This run uses the ASAP7 PDK with modified .lib files. The gates' delay, capacitance and power values were changed, so the results differ from those of the original ASAP7. The other PDK files (.lef, .gds, wire RC) are unchanged.

==> src/rtl/arm_pipeline_pkg.sv <==
// Shared definitions for the ARM-style pipeline memory stage.
// Data-memory base address, default depth and wait-state FSM encoding.
package arm_pipeline_pkg;

  localparam logic [31:0] MEM_BASE_ADDR     = 32'd1024;
  localparam int          MEM_DEPTH_DEFAULT = 64;

  typedef logic [1:0] state_t;

  localparam state_t ST_IDLE = 2'd0;
  localparam state_t ST_WAIT = 2'd1;
  localparam state_t ST_DONE = 2'd2;

  // Word offset from the memory base; caller truncates to the array size.
  function automatic logic [31:0] word_index(input logic [31:0] addr);
    return (addr - MEM_BASE_ADDR) >> 2;
  endfunction

endpackage

==> src/rtl/mem_stage_unit_data_memory.sv <==
// Word-addressed data memory: synchronous write, combinational read.
// Contents are deliberately not reset.
module data_memory #(
  parameter int DEPTH = 64,
  parameter int AW    = $clog2(DEPTH)
) (
  input  logic          clk,
  input  logic          we,
  input  logic [AW-1:0] addr,
  input  logic [31:0]   wdata,
  output logic [31:0]   rdata
);

  logic [31:0] mem_q [DEPTH];

  always_ff @(posedge clk) begin
    if (we) mem_q[addr] <= wdata;
  end

  assign rdata = mem_q[addr];

endmodule

==> src/rtl/mem_stage_unit.sv <==
// Pipeline MEM stage with MEM/WB register and data memory.
// MEM_STAGE_WAIT_STATES_EN enables the wait-state stall FSM.
import arm_pipeline_pkg::*;

module mem_stage_unit #(
  parameter int WAIT_CYCLES = 1,
  parameter int MEM_DEPTH   = MEM_DEPTH_DEFAULT
) (
  input  logic        clk,
  input  logic        reset,
  input  logic [31:0] i_Pc,
  input  logic        i_Sig_Write_Back_Enable,
  input  logic        i_Sig_Memory_Read_Enable,
  input  logic        i_Sig_Memory_Write_Enable,
  input  logic [31:0] i_ALU_Result,
  input  logic [31:0] i_Value_Rm,
  input  logic [3:0]  i_Destination,
  output logic [31:0] o_Pc,
  output logic [31:0] o_ALU_Result,
  output logic        o_Sig_Write_Back_Enable,
  output logic        o_Sig_Memory_Read_Enable,
  output logic [31:0] o_Memory_Data,
  output logic [3:0]  o_Destination,
  output logic        o_Freeze
);

  localparam int AW = $clog2(MEM_DEPTH);

  logic [AW-1:0] idx;
  logic [31:0]   rdata;
  logic          mem_op;
  logic          stall;
  logic          commit;
  logic          we;

  assign idx    = AW'(word_index(i_ALU_Result));
  assign mem_op = i_Sig_Memory_Read_Enable | i_Sig_Memory_Write_Enable;

`ifdef MEM_STAGE_WAIT_STATES_EN
  state_t     state_q, state_d;
  logic [3:0] cnt_q, cnt_d;

  always_comb begin
    state_d = state_q;
    cnt_d   = cnt_q;
    stall   = 1'b0;
    commit  = 1'b0;
    case (state_q)
      ST_IDLE: begin
        if (mem_op) begin
          stall   = 1'b1;
          cnt_d   = 4'(WAIT_CYCLES - 1);
          state_d = (WAIT_CYCLES == 1) ? ST_DONE : ST_WAIT;
        end
      end
      ST_WAIT: begin
        stall = 1'b1;
        cnt_d = cnt_q - 4'd1;
        if (cnt_q <= 4'd1) state_d = ST_DONE;
      end
      ST_DONE: begin
        commit  = 1'b1;
        state_d = ST_IDLE;
      end
      default: state_d = ST_IDLE;
    endcase
  end

  always_ff @(posedge clk) begin
    if (reset) begin
      state_q <= ST_IDLE;
      cnt_q   <= 4'd0;
    end else begin
      state_q <= state_d;
      cnt_q   <= cnt_d;
    end
  end
`else
  assign stall  = 1'b0;
  assign commit = 1'b1;
`endif

  assign o_Freeze = stall;
  assign we = commit & ~stall & ~reset & i_Sig_Memory_Write_Enable;

  data_memory #(
    .DEPTH (MEM_DEPTH)
  ) u_dmem (
    .clk   (clk),
    .we    (we),
    .addr  (idx),
    .wdata (i_Value_Rm),
    .rdata (rdata)
  );

  logic [31:0] pc_q, pc_d;
  logic [31:0] alu_q, alu_d;
  logic [31:0] mdata_q, mdata_d;
  logic [3:0]  dst_q, dst_d;
  logic        wb_q, wb_d;
  logic        rd_q, rd_d;

  // A stalled cycle loads a bubble; everything else holds.
  always_comb begin
    pc_d    = pc_q;
    alu_d   = alu_q;
    mdata_d = mdata_q;
    dst_d   = dst_q;
    wb_d    = 1'b0;
    rd_d    = 1'b0;
    if (!stall) begin
      pc_d  = i_Pc;
      alu_d = i_ALU_Result;
      dst_d = i_Destination;
      wb_d  = i_Sig_Write_Back_Enable;
      rd_d  = i_Sig_Memory_Read_Enable;
      if (commit && i_Sig_Memory_Read_Enable) mdata_d = rdata;
    end
  end

  always_ff @(posedge clk) begin
    if (reset) begin
      pc_q    <= 32'd0;
      alu_q   <= 32'd0;
      mdata_q <= 32'd0;
      dst_q   <= 4'd0;
      wb_q    <= 1'b0;
      rd_q    <= 1'b0;
    end else begin
      pc_q    <= pc_d;
      alu_q   <= alu_d;
      mdata_q <= mdata_d;
      dst_q   <= dst_d;
      wb_q    <= wb_d;
      rd_q    <= rd_d;
    end
  end

  assign o_Pc                     = pc_q;
  assign o_ALU_Result             = alu_q;
  assign o_Memory_Data            = mdata_q;
  assign o_Destination            = dst_q;
  assign o_Sig_Write_Back_Enable  = wb_q;
  assign o_Sig_Memory_Read_Enable = rd_q;

endmodule
==> config.mk <==
export PLATFORM = asap7
export DESIGN_NAME = mem_stage_unit
export DESIGN_NICKNAME = d
export VERILOG_FILES = /design/src/rtl/arm_pipeline_pkg.sv /design/src/rtl/mem_stage_unit_data_memory.sv /design/src/rtl/mem_stage_unit.sv
export SDC_FILE = /design/constraint.sdc
export NUM_CORES = 2
export LEC_CHECK = 0
export BUFFER_PORTS_ARGS = -buffer_cell BUFx3_ASAP7_75t_R
export CELL_PAD_IN_SITES_DETAIL_PLACEMENT = 2
export CELL_PAD_IN_SITES_GLOBAL_PLACEMENT = 2
export CORE_MARGIN = 1
export CORE_UTILIZATION = 35
export CORNER = WC
export DETAILED_ROUTE_END_ITERATION = 16
export GPL_ROUTABILITY_DRIVEN = 0
export PLACE_DENSITY_LB_ADDON = 0.12
export SLEW_MARGIN = 25
export SYNTH_ARGS = -nofsm -noshare
export SYNTH_HDL_FRONTEND = slang
export SYNTH_SLANG_ARGS = --single-unit
export WC_NLDM_LIB_FILES = /design/modified/asap7sc7p5t_AO_RVT_SS_nldm_211120.lib /design/modified/asap7sc7p5t_INVBUF_RVT_SS_nldm_220122.lib /design/modified/asap7sc7p5t_OA_RVT_SS_nldm_211120.lib /design/modified/asap7sc7p5t_SIMPLE_RVT_SS_nldm_211120.lib /design/modified/asap7sc7p5t_SEQ_RVT_SS_nldm_220123.lib
==> constraint.sdc <==
# times in ps, capacitances in fF
create_clock -name clk -period 730 [get_ports clk]
set_input_delay 182.5 -clock clk [delete_from_list [all_inputs] [get_ports clk]]
set_output_delay 182.5 -clock clk [all_outputs]
set_load 10 [all_outputs]
==> asap7_excerpts/config.mk <==
# From asap7/config.mk (excerpt)
# A value set with ?= is a default, which the design's own settings replace.
export DONT_USE_CELLS          = *x1p*_ASAP7* *xp*_ASAP7*
export DONT_USE_CELLS          += SDF* ICG*
export IO_PLACER_H             ?= M4
export IO_PLACER_V             ?= M5
export PLACE_DENSITY ?= 0.60
export MIN_ROUTING_LAYER       ?= M2
export MIN_CLK_ROUTING_LAYER   ?= M4
export MAX_ROUTING_LAYER       ?= M7
==> asap7_excerpts/tech.lef <==
# From asap7/lef/asap7_tech_1x_201209.lef (excerpt)
LAYER M1
  TYPE ROUTING ;
  DIRECTION VERTICAL ;
  PITCH 0.036 ;
  WIDTH 0.018 ;
END M1
LAYER M2
  TYPE ROUTING ;
  DIRECTION HORIZONTAL ;
  WIDTH 0.018 ;
  PITCH 0.045 0.036 ;
END M2
LAYER M3
  TYPE ROUTING ;
  DIRECTION VERTICAL ;
  PITCH 0.036 ;
  WIDTH 0.018 ;
END M3
LAYER M4
  TYPE ROUTING ;
  DIRECTION HORIZONTAL ;
  PITCH 0.048 ;
  WIDTH 0.024 ;
END M4
LAYER M5
  TYPE ROUTING ;
  DIRECTION VERTICAL ;
  PITCH 0.048 ;
  WIDTH 0.024 ;
END M5
LAYER M6
  TYPE ROUTING ;
  DIRECTION HORIZONTAL ;
  PITCH 0.064 ;
  WIDTH 0.032 ;
END M6
LAYER M7
  TYPE ROUTING ;
  DIRECTION VERTICAL ;
  PITCH 0.064 ;
  WIDTH 0.032 ;
  TYPE ROUTING ;
  DIRECTION VERTICAL ;
END M7
# From asap7/lef/asap7sc7p5t_28_R_1x_220121a.lef (excerpt)
SITE asap7sc7p5t
  CLASS CORE ;
  SIZE 0.054 BY 0.270 ;
END asap7sc7p5t
==> asap7_excerpts/setRC.tcl <==
# From asap7/setRC.tcl (excerpt)
# kohm/um and fF/um, for estimates until the routed wires are extracted.
set_layer_rc -layer M2 -resistance 4.62311E-02 -capacitance 1.84542E-01
set_layer_rc -layer M3 -resistance 3.63251E-02 -capacitance 1.53955E-01
set_layer_rc -layer M4 -resistance 2.03083E-02 -capacitance 1.89434E-01
set_layer_rc -layer M5 -resistance 1.93005E-02 -capacitance 1.71593E-01
set_layer_rc -layer M6 -resistance 1.18619E-02 -capacitance 1.76146E-01
set_layer_rc -layer M7 -resistance 1.25311E-02 -capacitance 1.47030E-01
set_wire_rc -signal -resistance 3.23151E-02 -capacitance 1.73323E-01
set_wire_rc -clock -resistance 5.13971E-02 -capacitance 1.44549E-01
==> asap7_excerpts/modified/cells.lib <==
/* modified .lib: these are not the original PDK's values */
/* An excerpt, not the whole library; the values are the modified ones that the flow read. Cells:
   for some kinds of gate, the type with the most total area after synthesis. Some cells of the
   worst setup path after synthesis are included. Delay tables are given for some arcs of that path,
   cut to the rows and columns near its slews and loads. Where several tables fit an arc's edges,
   the slowest sets its delay; tables that set no delay on this path are left out. Further tables
   are examples, with their first few index points only. Units and nominal conditions, the same in
   each file, are given once. Other cells, attributes and tables are omitted. */
/* /design/modified/asap7sc7p5t_AO_RVT_SS_nldm_211120.lib (modified) */
library (asap7sc7p5t_AO_RVT_SS_nldm_211120) {
  delay_model : table_lookup;
  capacitive_load_unit (1,ff);
  leakage_power_unit : "1pW";
  time_unit : "1ps";
  voltage_unit : "1V";
  nom_voltage : 0.63;
  lu_table_template (delay_template_7x7_x1) {
    variable_1 : input_net_transition;
    variable_2 : total_output_net_capacitance;
  }
  power_lut_template (power_template_7x7_x1) {
    variable_1 : input_transition_time;
    variable_2 : total_output_net_capacitance;
  }
  cell (AO21x1_ASAP7_75t_R) {
    area : 0.08748;
    leakage_power () {
      value : 1499.84;
    }
    pin (Y) {
      direction : output;
      function : "(A1 * A2) + (B)";
      max_capacitance : 46.08;
      timing () {
        related_pin : "A1";
        timing_sense : positive_unate;
        timing_type : combinational;
        cell_rise (delay_template_7x7_x1) {
          index_1 ("5, 10");
          index_2 ("0.72, 1.44");
          values ( \
            "32.1348, 38.9729", \
            "33.7793, 40.6214" \
          );
        }
      }
      internal_power () {
        related_pin : "B";
        when : "(!A1 * !A2)";
        rise_power (power_template_7x7_x1) {
          index_1 ("5, 10");
          index_2 ("0.72, 1.44, 2.88");
          values ( \
            "0.075962, 0.0784539, 0.0803583", \
            "0.0737616, 0.07635, 0.0784343" \
          );
        }
      }
    }
    pin (A1) {
      direction : input;
      capacitance : 0.43733;
      rise_capacitance : 0.43733;
      fall_capacitance : 0.431001;
    }
    pin (A2) {
      direction : input;
      capacitance : 0.449014;
      rise_capacitance : 0.448812;
      fall_capacitance : 0.449014;
    }
    pin (B) {
      direction : input;
      capacitance : 0.44977;
      rise_capacitance : 0.44654;
      fall_capacitance : 0.44977;
    }
  }
}
/* /design/modified/asap7sc7p5t_INVBUF_RVT_SS_nldm_220122.lib (modified) */
library (asap7sc7p5t_INVBUF_RVT_SS_nldm_211120) {
  lu_table_template (delay_template_7x7_x1) {
    variable_1 : input_net_transition;
    variable_2 : total_output_net_capacitance;
  }
  cell (BUFx12f_ASAP7_75t_R) {
    area : 0.26244;
    pin (Y) {
      direction : output;
      function : "A";
      max_capacitance : 368.64;
      timing () {
        related_pin : "A";
        timing_sense : positive_unate;
        timing_type : combinational;
        cell_fall (delay_template_7x7_x1) {
          index_1 ("10, 20, 40, 80");
          index_2 ("11.52, 23.04, 46.08");
          values ( \
            "36.2112, 43.5454, 56.3253", \
            "40.6751, 47.9296, 60.7366", \
            "49.3324, 56.633, 69.4642", \
            "62.024, 69.679, 82.7469" \
          );
        }
      }
    }
    pin (A) {
      direction : input;
      capacitance : 2.69798;
      rise_capacitance : 2.69798;
      fall_capacitance : 2.69678;
    }
  }
  cell (BUFx2_ASAP7_75t_R) {
    area : 0.0729;
    leakage_power () {
      value : 1923.62;
    }
    pin (Y) {
      direction : output;
      function : "A";
      max_capacitance : 92.16;
    }
    pin (A) {
      direction : input;
      capacitance : 0.62806;
      rise_capacitance : 0.62806;
      fall_capacitance : 0.627905;
    }
  }
  cell (BUFx4f_ASAP7_75t_R) {
    area : 0.11664;
    pin (Y) {
      direction : output;
      function : "A";
      max_capacitance : 184.32;
      timing () {
        related_pin : "A";
        timing_sense : positive_unate;
        timing_type : combinational;
        cell_fall (delay_template_7x7_x1) {
          index_1 ("20, 40");
          index_2 ("5.76, 11.52");
          values ( \
            "45.0134, 54.7802", \
            "53.7439, 63.5036" \
          );
        }
      }
    }
    pin (A) {
      direction : input;
      capacitance : 1.17628;
      rise_capacitance : 1.17628;
      fall_capacitance : 1.17529;
    }
  }
  cell (INVx1_ASAP7_75t_R) {
    area : 0.04374;
    leakage_power () {
      value : 657.657;
    }
    pin (Y) {
      direction : output;
      function : "!A";
      max_capacitance : 46.08;
      timing () {
        related_pin : "A";
        timing_sense : negative_unate;
        timing_type : combinational;
        cell_rise (delay_template_7x7_x1) {
          index_1 ("5, 10");
          index_2 ("0.72, 1.44");
          values ( \
            "8.34627, 12.2836", \
            "9.83262, 13.7971" \
          );
        }
      }
    }
    pin (A) {
      direction : input;
      capacitance : 0.503526;
      rise_capacitance : 0.503526;
      fall_capacitance : 0.502957;
    }
  }
}
/* /design/modified/asap7sc7p5t_OA_RVT_SS_nldm_211120.lib (modified) */
library (asap7sc7p5t_OA_RVT_SS_nldm_211120) {
  lu_table_template (delay_template_7x7_x1) {
    variable_1 : input_net_transition;
    variable_2 : total_output_net_capacitance;
  }
  cell (OA211x2_ASAP7_75t_R) {
    area : 0.11664;
    pin (Y) {
      direction : output;
      function : "(A1 * B * C) + (A2 * B * C)";
      max_capacitance : 92.16;
      timing () {
        related_pin : "A2";
        timing_sense : positive_unate;
        timing_type : combinational;
        cell_fall (delay_template_7x7_x1) {
          index_1 ("20, 40, 80");
          index_2 ("1.44, 2.88");
          values ( \
            "65.566, 73.1925", \
            "72.8121, 80.438", \
            "88.1811, 95.788" \
          );
        }
      }
      timing () {
        related_pin : "C";
        timing_sense : positive_unate;
        timing_type : combinational;
        when : "(A1 * A2 * B)";
        cell_fall (delay_template_7x7_x1) {
          index_1 ("20, 40, 80");
          index_2 ("1.44, 2.88");
          values ( \
            "75.3197, 83.1849", \
            "84.5983, 92.4193", \
            "103.42, 111.142" \
          );
        }
      }
    }
    pin (A1) {
      direction : input;
      capacitance : 0.416317;
      rise_capacitance : 0.41405;
      fall_capacitance : 0.416317;
    }
    pin (A2) {
      direction : input;
      capacitance : 0.442891;
      rise_capacitance : 0.442891;
      fall_capacitance : 0.442477;
    }
    pin (B) {
      direction : input;
      capacitance : 0.335747;
      rise_capacitance : 0.335747;
      fall_capacitance : 0.33114;
    }
    pin (C) {
      direction : input;
      capacitance : 0.345144;
      rise_capacitance : 0.345144;
      fall_capacitance : 0.338807;
    }
  }
  cell (OA31x2_ASAP7_75t_R) {
    area : 0.2187;
    pin (Y) {
      direction : output;
      function : "(A1 * B1) + (A2 * B1) + (A3 * B1)";
      max_capacitance : 92.16;
      timing () {
        related_pin : "A3";
        timing_sense : positive_unate;
        timing_type : combinational;
        cell_rise (delay_template_7x7_x1) {
          index_1 ("40, 80, 160");
          index_2 ("1.44, 2.88");
          values ( \
            "59.1825, 66.7616", \
            "73.2644, 81.1272", \
            "93.3704, 101.671" \
          );
        }
      }
    }
    pin (A1) {
      direction : input;
      capacitance : 0.755458;
      rise_capacitance : 0.746303;
      fall_capacitance : 0.755458;
    }
    pin (A2) {
      direction : input;
      capacitance : 0.759376;
      rise_capacitance : 0.752343;
      fall_capacitance : 0.759376;
    }
    pin (A3) {
      direction : input;
      capacitance : 0.923763;
      rise_capacitance : 0.923763;
      fall_capacitance : 0.920874;
    }
    pin (B1) {
      direction : input;
      capacitance : 0.428865;
      rise_capacitance : 0.428865;
      fall_capacitance : 0.42362;
    }
  }
  cell (OAI22x1_ASAP7_75t_R) {
    area : 0.1458;
    leakage_power () {
      value : 2770.5;
    }
    pin (Y) {
      direction : output;
      function : "(!A1 * !A2) + (!B1 * !B2)";
      max_capacitance : 46.08;
    }
    pin (A1) {
      direction : input;
      capacitance : 0.907463;
      rise_capacitance : 0.900218;
      fall_capacitance : 0.907463;
    }
    pin (A2) {
      direction : input;
      capacitance : 1.03481;
      rise_capacitance : 1.03481;
      fall_capacitance : 1.03296;
    }
    pin (B1) {
      direction : input;
      capacitance : 0.82816;
      rise_capacitance : 0.82816;
      fall_capacitance : 0.825853;
    }
    pin (B2) {
      direction : input;
      capacitance : 0.955392;
      rise_capacitance : 0.955392;
      fall_capacitance : 0.945236;
    }
  }
}
/* /design/modified/asap7sc7p5t_SIMPLE_RVT_SS_nldm_211120.lib (modified) */
library (asap7sc7p5t_SIMPLE_RVT_SS_nldm_211120) {
  lu_table_template (delay_template_7x7_x1) {
    variable_1 : input_net_transition;
    variable_2 : total_output_net_capacitance;
  }
  power_lut_template (power_template_7x7_x1) {
    variable_1 : input_transition_time;
    variable_2 : total_output_net_capacitance;
  }
  cell (AND2x2_ASAP7_75t_R) {
    area : 0.08748;
    leakage_power () {
      value : 2800.49;
    }
    pin (Y) {
      direction : output;
      function : "(A * B)";
      max_capacitance : 92.16;
      timing () {
        related_pin : "A";
        timing_sense : positive_unate;
        timing_type : combinational;
        cell_rise (delay_template_7x7_x1) {
          index_1 ("5, 10, 20");
          index_2 ("1.44, 2.88, 5.76");
          values ( \
            "33.4313, 40.1346, 51.9412", \
            "35.116, 41.816, 53.6309", \
            "38.2109, 44.89, 56.7012" \
          );
        }
      }
    }
    pin (A) {
      direction : input;
      capacitance : 0.434071;
      rise_capacitance : 0.434071;
      fall_capacitance : 0.424039;
    }
    pin (B) {
      direction : input;
      capacitance : 0.475676;
      rise_capacitance : 0.475191;
      fall_capacitance : 0.475676;
    }
  }
  cell (NAND2x1_ASAP7_75t_R) {
    area : 0.08748;
    leakage_power () {
      value : 1540.05;
    }
    pin (Y) {
      direction : output;
      function : "(!A) + (!B)";
      max_capacitance : 46.08;
      timing () {
        related_pin : "A";
        timing_sense : negative_unate;
        timing_type : combinational;
        cell_rise (delay_template_7x7_x1) {
          index_1 ("5, 10, 20");
          index_2 ("0.72, 1.44");
          values ( \
            "14.1904, 18.69", \
            "15.7491, 20.2874", \
            "19.1029, 23.6136" \
          );
        }
      }
    }
    pin (A) {
      direction : input;
      capacitance : 1.10988;
      rise_capacitance : 1.10988;
      fall_capacitance : 1.0709;
    }
    pin (B) {
      direction : input;
      capacitance : 1.10933;
      rise_capacitance : 1.10922;
      fall_capacitance : 1.10933;
    }
  }
  cell (NOR2x1_ASAP7_75t_R) {
    area : 0.08748;
    leakage_power () {
      value : 1366.06;
    }
    pin (Y) {
      direction : output;
      function : "(!A * !B)";
      max_capacitance : 46.08;
      timing () {
        related_pin : "A";
        timing_sense : negative_unate;
        timing_type : combinational;
        cell_rise (delay_template_7x7_x1) {
          index_1 ("5, 10, 20");
          index_2 ("0.72, 1.44, 2.88");
          values ( \
            "11.5741, 15.4337, 23.0686", \
            "12.9287, 16.817, 24.4833", \
            "15.2738, 19.1911, 26.904" \
          );
        }
      }
      internal_power () {
        related_pin : "B";
        rise_power (power_template_7x7_x1) {
          index_1 ("5, 10, 20");
          index_2 ("0.72, 1.44, 2.88");
          values ( \
            "0.1146, 0.116268, 0.117184", \
            "0.111528, 0.113528, 0.115202", \
            "0.109049, 0.110676, 0.113175" \
          );
        }
      }
    }
    pin (A) {
      direction : input;
      capacitance : 0.996617;
      rise_capacitance : 0.967878;
      fall_capacitance : 0.996617;
    }
    pin (B) {
      direction : input;
      capacitance : 1.01299;
      rise_capacitance : 1.01299;
      fall_capacitance : 1.01117;
    }
  }
  cell (OR3x1_ASAP7_75t_R) {
    area : 0.08748;
    leakage_power () {
      value : 1357.97;
    }
    pin (Y) {
      direction : output;
      function : "(A) + (B) + (C)";
      max_capacitance : 46.08;
    }
    pin (A) {
      direction : input;
      capacitance : 0.686474;
      rise_capacitance : 0.686474;
      fall_capacitance : 0.685549;
    }
    pin (B) {
      direction : input;
      capacitance : 0.638629;
      rise_capacitance : 0.630386;
      fall_capacitance : 0.638629;
    }
    pin (C) {
      direction : input;
      capacitance : 0.63928;
      rise_capacitance : 0.628112;
      fall_capacitance : 0.63928;
    }
  }
  cell (OR3x2_ASAP7_75t_R) {
    area : 0.10206;
    pin (Y) {
      direction : output;
      function : "(A) + (B) + (C)";
      max_capacitance : 92.16;
      timing () {
        related_pin : "B";
        timing_sense : positive_unate;
        timing_type : combinational;
        cell_fall (delay_template_7x7_x1) {
          index_1 ("20, 40, 80");
          index_2 ("1.44, 2.88");
          values ( \
            "71.0041, 79.0946", \
            "76.3342, 84.4306", \
            "87.3801, 95.5492" \
          );
        }
      }
    }
    pin (A) {
      direction : input;
      capacitance : 0.687175;
      rise_capacitance : 0.687175;
      fall_capacitance : 0.685972;
    }
    pin (B) {
      direction : input;
      capacitance : 0.63595;
      rise_capacitance : 0.627028;
      fall_capacitance : 0.63595;
    }
    pin (C) {
      direction : input;
      capacitance : 0.67287;
      rise_capacitance : 0.662278;
      fall_capacitance : 0.67287;
    }
  }
  cell (TIELOx1_ASAP7_75t_R) {
    area : 0.04374;
    leakage_power () {
      value : 2.60985;
    }
    pin (L) {
      direction : output;
      function : "0";
    }
  }
}
/* /design/modified/asap7sc7p5t_SEQ_RVT_SS_nldm_220123.lib (modified) */
library (asap7sc7p5t_SEQ_RVT_SS_nldm_220123) {
  lu_table_template (delay_template_7x7) {
    variable_1 : input_net_transition;
    variable_2 : total_output_net_capacitance;
  }
  power_lut_template (passive_power_template_7x1) {
    variable_1 : input_transition_time;
  }
  cell (DFFHQNx1_ASAP7_75t_R) {
    area : 0.2916;
    leakage_power () {
      value : 4250.12;
    }
    pin (QN) {
      direction : output;
      function : "IQN";
      max_capacitance : 46.08;
      timing () {
        related_pin : "CLK";
        timing_sense : non_unate;
        timing_type : rising_edge;
        cell_rise (delay_template_7x7) {
          index_1 ("5, 10, 20");
          index_2 ("0.72, 1.44, 2.88");
          values ( \
            "77.8497, 86.4842, 100.623", \
            "79.8916, 88.5202, 102.666", \
            "84.0502, 92.6733, 106.813" \
          );
        }
      }
    }
    pin (CLK) {
      direction : input;
      capacitance : 0.535966;
      rise_capacitance : 0.53588;
      fall_capacitance : 0.535966;
      internal_power () {
        when : "(!D * !QN)";
        fall_power (passive_power_template_7x1) {
          index_1 ("5, 10, 20");
          values ( \
            "0.302372, 0.300963, 0.298218" \
          );
        }
      }
    }
    pin (D) {
      direction : input;
      capacitance : 0.629671;
      rise_capacitance : 0.629671;
      fall_capacitance : 0.622388;
    }
    ff (IQN,IQNN) {
      clocked_on : "CLK";
      next_state : "!D";
    }
  }
}
# results with the modified .lib
* Word-level counts from Yosys, hierarchy flattened
Memory sizes are Yosys's and may differ from the RTL's. A register that Yosys moved wholly into a read port is not among the register bits.
Cells that the tools add are included.
** Cells by class
- Add/subtract/negate cells :: 1
- Muxes and demuxes :: 2
- Bitwise logic cells :: 2
** Operator list (count)
- $sub A8 B1 Y8 const B :: 1
- $mux W1 :: 2
- $and A1 B1 Y1 :: 1
- $not A1 Y1 :: 1
** Word-level totals
- Register bits after elaboration :: 70
- Memory bits (writable) :: 2048
- Input port bits :: 105
- Output and inout port bits :: 103
- Word-level logic and storage cells :: 11
- Memories :: 1
** Memory list
- u_dmem.mem_q :: depth 64, bits a word 32, rd ports 1, clocked after Yosys merged registers in 1, wr ports 1, line mem_stage_unit_data_memory.sv:14 : logic [31:0] mem_q [DEPTH];

* Logic depth before layout (Yosys ltp)
- Depth in word-level cells :: 4
- Depth in mapped cells :: 10
- Gate-level depth less buffers :: 6

* Cells and area by module
A second synthesis with hierarchy kept.
** Unflattened totals
- Cells, all modules :: 10007
- Area total of the unflattened synthesis :: 1354.045 um2
** By module, submodules not included
- data_memory :: times used 1, cells an instance 9615, area an instance 1302.446 um2
- mem_stage_unit :: times used 1, cells an instance 392, area an instance 51.599 um2

* Worst setup path after synthesis
OpenSTA, ideal clock, no wires.
- Path kind :: in2reg
- Start point :: input port i_ALU_Result[3]
- End point :: register mdata_q[19], in the netlist o_Memory_Data[19] (read register of u_dmem.mem_q)
- Setup time :: 33.9 ps
- Data arrival time :: 666.7 ps
- Required time :: 696.1 ps
- Slack :: 29.4 ps
- Stages on the path :: 9
- Path buffers :: 4
- Path through :: BUFx6f BUFx12f OR3x2 BUFx6f BUFx4f OA211x2 OA211x2 OAI21x1 OA31x2
** Between the ends
- Word-level cells in the longest chain between the ends :: 1
** RTL lines
- start, declared :: line mem_stage_unit.sv:15 : input logic [31:0] i_ALU_Result,
- $sub A8 B1 Y8 :: line arm_pipeline_pkg.sv:16 : return (addr - MEM_BASE_ADDR) >> 2;
- end, declared :: line mem_stage_unit.sv:98 : logic [31:0] mdata_q, mdata_d;
No other way between the ends.
A chain may end at the register's enable or synchronous reset.

* Worst setup path in the final report
- Start point :: register mdata_q[15], in the netlist o_Memory_Data[15] (read register of u_dmem.mem_q)
- End point :: output port o_Memory_Data[15]
** RTL lines
- end, declared :: line mem_stage_unit.sv:22 : output logic [31:0] o_Memory_Data,
No word-level cell between the ends.

* Cells and area after synthesis, for the excerpt's cell types
** Instances and area
- DFFHQNx1 :: count 2150, total area 626.940 um2
- AO21x1 :: count 2205, total area 192.893 um2
- NOR2x1 :: count 2098, total area 183.533 um2
- OAI22x1 :: count 388, total area 56.570 um2
- BUFx2 :: count 692, total area 50.447 um2
- AND2x2 :: count 239, total area 20.908 um2
- OR3x1 :: count 231, total area 20.208 um2
- OA31x2 :: count 90, total area 19.683 um2
- INVx1 :: count 360, total area 15.746 um2
- OA211x2 :: count 120, total area 13.997 um2
- NAND2x1 :: count 142, total area 12.422 um2
- BUFx4f :: count 42, total area 4.899 um2
- BUFx12f :: count 3, total area 0.787 um2
- OR3x2 :: count 1, total area 0.102 um2
- TIELOx1 :: count 1, total area 0.044 um2
- other types (29) :: count 1232, total area 145.231 um2
- all cells :: count 9994, total area 1364.411 um2

* Worst setup path after synthesis, arc by arc
OpenSTA, ideal clock, no wires.
** Start of the path
- Path kind :: in2reg
- Arrival at the input port :: 182.5 ps
** Arcs
- BUFx6f :: arc A -> Y, edges fall -> fall, input slew 0.0 ps, load 9.65 fF, arc delay 36.0 ps, output arrival 218.5 ps
- BUFx12f :: arc A -> Y, edges fall -> fall, input slew 29.2 ps, load 14.51 fF, arc delay 46.6 ps, output arrival 265.1 ps
- OR3x2 :: arc B -> Y, edges fall -> fall, input slew 26.0 ps, load 2.64 fF, arc delay 79.4 ps, output arrival 344.5 ps
- BUFx6f :: arc A -> Y, edges fall -> fall, input slew 37.3 ps, load 6.80 fF, arc delay 49.0 ps, output arrival 393.4 ps
- BUFx4f :: arc A -> Y, edges fall -> fall, input slew 24.0 ps, load 8.03 fF, arc delay 50.6 ps, output arrival 444.0 ps
- OA211x2 :: arc A2 -> Y, edges fall -> fall, input slew 34.0 ps, load 0.34 fF, arc delay 64.8 ps, output arrival 508.8 ps
- OA211x2 :: arc C -> Y, edges fall -> fall, input slew 23.6 ps, load 0.80 fF, arc delay 73.5 ps, output arrival 582.3 ps
- OAI21x1 :: arc A2 -> Y, edges fall -> rise, input slew 26.5 ps, load 0.92 fF, arc delay 27.0 ps, output arrival 609.3 ps
- OA31x2 :: arc A3 -> Y, edges rise -> rise, input slew 46.9 ps, load 0.63 fF, arc delay 57.3 ps, output arrival 666.7 ps
** At the end point
- Data arrival time :: 666.7 ps
- Required time :: 696.1 ps
- Slack :: 29.4 ps

# results with the modified .lib
==> results by group <==
Clocking
  • H-tree depth: 3
  • CTS sink cnt: 2150
  • TritonCTS clock tree: done
  • Clock transition at path regs: 34 ps
  • Clock buffer depth: 4
  • Post-CTS Setup Bufs: 0
  • Worst-Skew Late Latency: 248 ps
  • Clock Tree Root: BUFx16f
  • Total CTS buffers: 120
  • Post-CTS resize count: 0

Timing
  • Final worst setup slack: 73.3 ps
  • # setup viols final: 0
  • Worst Skew: 28.5 ps
  • Relative slew slack: 0.224
  • Period Utilization, post-route: 0.900
  • Least-Margin Pin Slew: 248 ps
  • Final hold violation count: 0
  • Fin. max-slew vios: 0
  • RSZ-0062 raised after global routing: no
  • Post-layout minimum cycle time: approximately 660 ps
  • Max frequency: ~1500 MHz

Logic synthesis
  • Ys Warns: 1
  • Top cell type's share of synthesized area: 0.459
  • Synth Area per Inst: 0.137 sq um
  • Synth Cell Area: 1360 sq um
  • Sequential area share after synthesis: 0.459
  • Post-Syn Nets: around 10000
  • Async set or reset register ratio after synthesis: 0
  • Area contributors post-synth: DFFHQNx1 (46%), AO21x1 (14%), NOR2x1 (13%)
  • Ys flop type: DFFHQNx1
  • Synthesis-stage register bit count: 2150
  • Post-Syn Instances: ~10000
  • Netlist cell types: 44
  • Yosys top cell by area: DFFHQNx1

Placed design
  • Place WS: -126 ps
  • Dpl hpwl: 36.1 mm
  • Port buffer count: 206

Drt
  • Final wirelength: around 54 mm
  • Via count: a little over 100k
  • Post-route ant nets: 0
  • Router iterations before antenna repair: 5
  • Drt wl/cell: ~5 microns
  • DR DRC count: 0
  • Initial DRC count: just over 2000
  • Vias/cell: 9.38

Power
  • Maximum VDD drop: 2.44 mV
  • Pleak: 21900 nW
  • PD cells: between 3000 and 4000 nW/um^2
  • Tot Pwr: 0.00600 W

GRT
  • Vias in the first global route: 89500
  • Global-route wire length before repair: 71.2 mm
  • Total Routing Usage GR: 0.149
  • Total gr overflow: 0
  • Largest net degree at the start of global routing: 65

Min path
  • Hold Path Class: in2reg

Finish
  • Share of layout cells above drive strength 1: 0.218
  • Number of fill cells: 21000
  • N_diodes: 0
  • Area growth syn-to-layout: 10.4%
  • Fin util: 0.389
  • Most frequent cells in the layout: AO21x1 (2205), DFFHQNx1 (2150), NOR2x1 (2098)
  • Final net count: 10400
  • Most common cell after layout, fill and taps aside: AO21x1

Floorplan
  • Core Area: 3870 sq um
  • IO Count: 208
  • Die H: 64.4 microns
  • Initial core utilization: 0.352
  • Die Area: 4150 sq um
  • Die W: 64.4 microns
  • FP Rows: between 200 and 250

Critical path
  • R2R depth: 6
  • Worst setup path end: o_Memory_Data[15]
  • Crit. path cell count: 2
  • CP endpoint kind: output pin
  • CP bufs+invs: 2
  • Critical Path Max Stage Delay: 90 ps
  • Startpoint types: flop
  • CP delay by family, top: buffers and inverters
  • Crit path kind: reg2out
  • Reg2Reg Setup Slack: a little under 200 ps
  • CP required: 548 ps
  • Critical Path Slowest Stage Cell: DFFHQNx1
  • R2r endpoint: o_Memory_Data[19]
  • Maximum fanout along the worst path: 2
  • Crit. Startpoint: o_Memory_Data[15]
  • Worst reg2reg path startpoint: u_dmem.mem_q[13][19]
  • Worst EP arrival: 474 ps
  • Cells along the critical path: INVx1, BUFx3

Status
  • Status: finished clean

Flow run
  • Max cap viols: 0
## cells by family (layout without fill, tap and decap cells)
family | Yosys count | after routing | share of synthesized area
compound gates | 3427 | 3427 | 0.272
buf+inv | 1385 | 1763 | 0.0714
flops | 2150 | 2150 | 0.459
other cells | 1 | 1 | 0.0000321
simple gates | 3031 | 3031 | 0.197
## metrics by stage
step / hold slack [ps] / cell area [sq um] / setup TNS, ps / cells
final: 31.9 / 1510 / 0 / 11100
after global routing: 15.4 / 1510 / 0 / 11100
after CTS: 0.673 / 1500 / 0 / 11000
after detailed placement: 112 / 1420 / -37652 / 10700
after global placement: 112 / 1420 / -33495 / 10700
after floorplan: 99.3 / 1360 / 0 / 9994
## report_power, final
group	leakage [nW]	internal, W	total, W	switching (W)
registers	9600	0.00223	0.00254	0.000297
logic	10900	0.000562	0.00116	0.000583
clock network	1460	0.00111	0.00230	0.00119
total	21900	0.00391	0.00600	0.00207
## routing by layer
metal	wire length [microns]	vias up	GRT usage	share of wire
M7	0	-	0	0
M5	1030	2	0.0195	0.019
M2	21900	63000	0.352	0.40
M1	-	34700	-	-
M3	26900	5654	0.319	0.50
M6	0	0	0	0
M4	4270	493	0.0296	0.079
## state kept, by name, indices dropped and copies added (netlist names)
name                      flops
o_Sig_Memory_Read_Enable      1
o_Memory_Data                32
o_Destination                 4
o_Sig_Write_Back_Enable       1
u_dmem.mem_q               2048
o_Pc                         32
o_ALU_Result                 32
## worst register-to-register path: cells and delay by family, from the launching register on
kind / cells / stage delay, ps
AND/OR/NAND/NOR: 1 / 49
flip-flops: 1 / 101
AO/OA/AOI/OAI: 5 / 345
## synth_stat cells (all sizes together) (3+ instances only)
master / instances
AO21: 2205
DFFHQN: 2150
NOR2: 2100
BUF: 1023
OAI22: 388
INV: 362
AND2: 239
OR3: 232
NAND2: 147
OA211: 120
OA22: 99
AND3: 94
OR4: 94
AO221: 93
OA31: 90
OR2: 85
OAI21: 78
OA21: 72
AOI21: 59
AO32: 54
AO222: 44
AO31: 40
OA222: 36
AND4: 17
OA33: 16
OR5: 13
AO22: 12
AO33: 11
NAND3: 6
AOI221: 5
AND5: 3
## layout make-up
| class | count | area (sq um) | area share |
|---|---|---|---|
| multi-input combinational | 6458 | 640 | 0.425 |
| sequential | 2150 | 627 | 0.416 |
| timing repair buffer | 1182 | 135 | 0.0896 |
| clock buffer | 159 | 60.8 | 0.0404 |
| tap | 692 | 20.2 | 0.0134 |
| inverter | 362 | 16.1 | 0.0107 |
| clock inverter | 60 | 6.95 | 0.00462 |
| tie | 1 | 0.0437 | 0.0000290 |
## how the worst min path moves through the flow
stage,start,end,slack [ps],cells after the start
CTS,i_Value_Rm[12],u_dmem.mem_q[0][12],0.7,3
floorplan,o_Memory_Data[14],o_Memory_Data[14],99,1
finish,i_Value_Rm[2],u_dmem.mem_q[2][2],32,3
global route,i_Value_Rm[2],u_dmem.mem_q[2][2],15,3
detailed placement,o_Memory_Data[14],o_Memory_Data[14],112,1
global placement,o_Memory_Data[14],o_Memory_Data[14],112,1
## timing repair
action / CTS / global route
hold buffers: 145 / 3
endpoints found under the hold margin: 124 / 13
endpoints found under the setup margin: 0 / 0
Power figures use the tool's default switching activity.
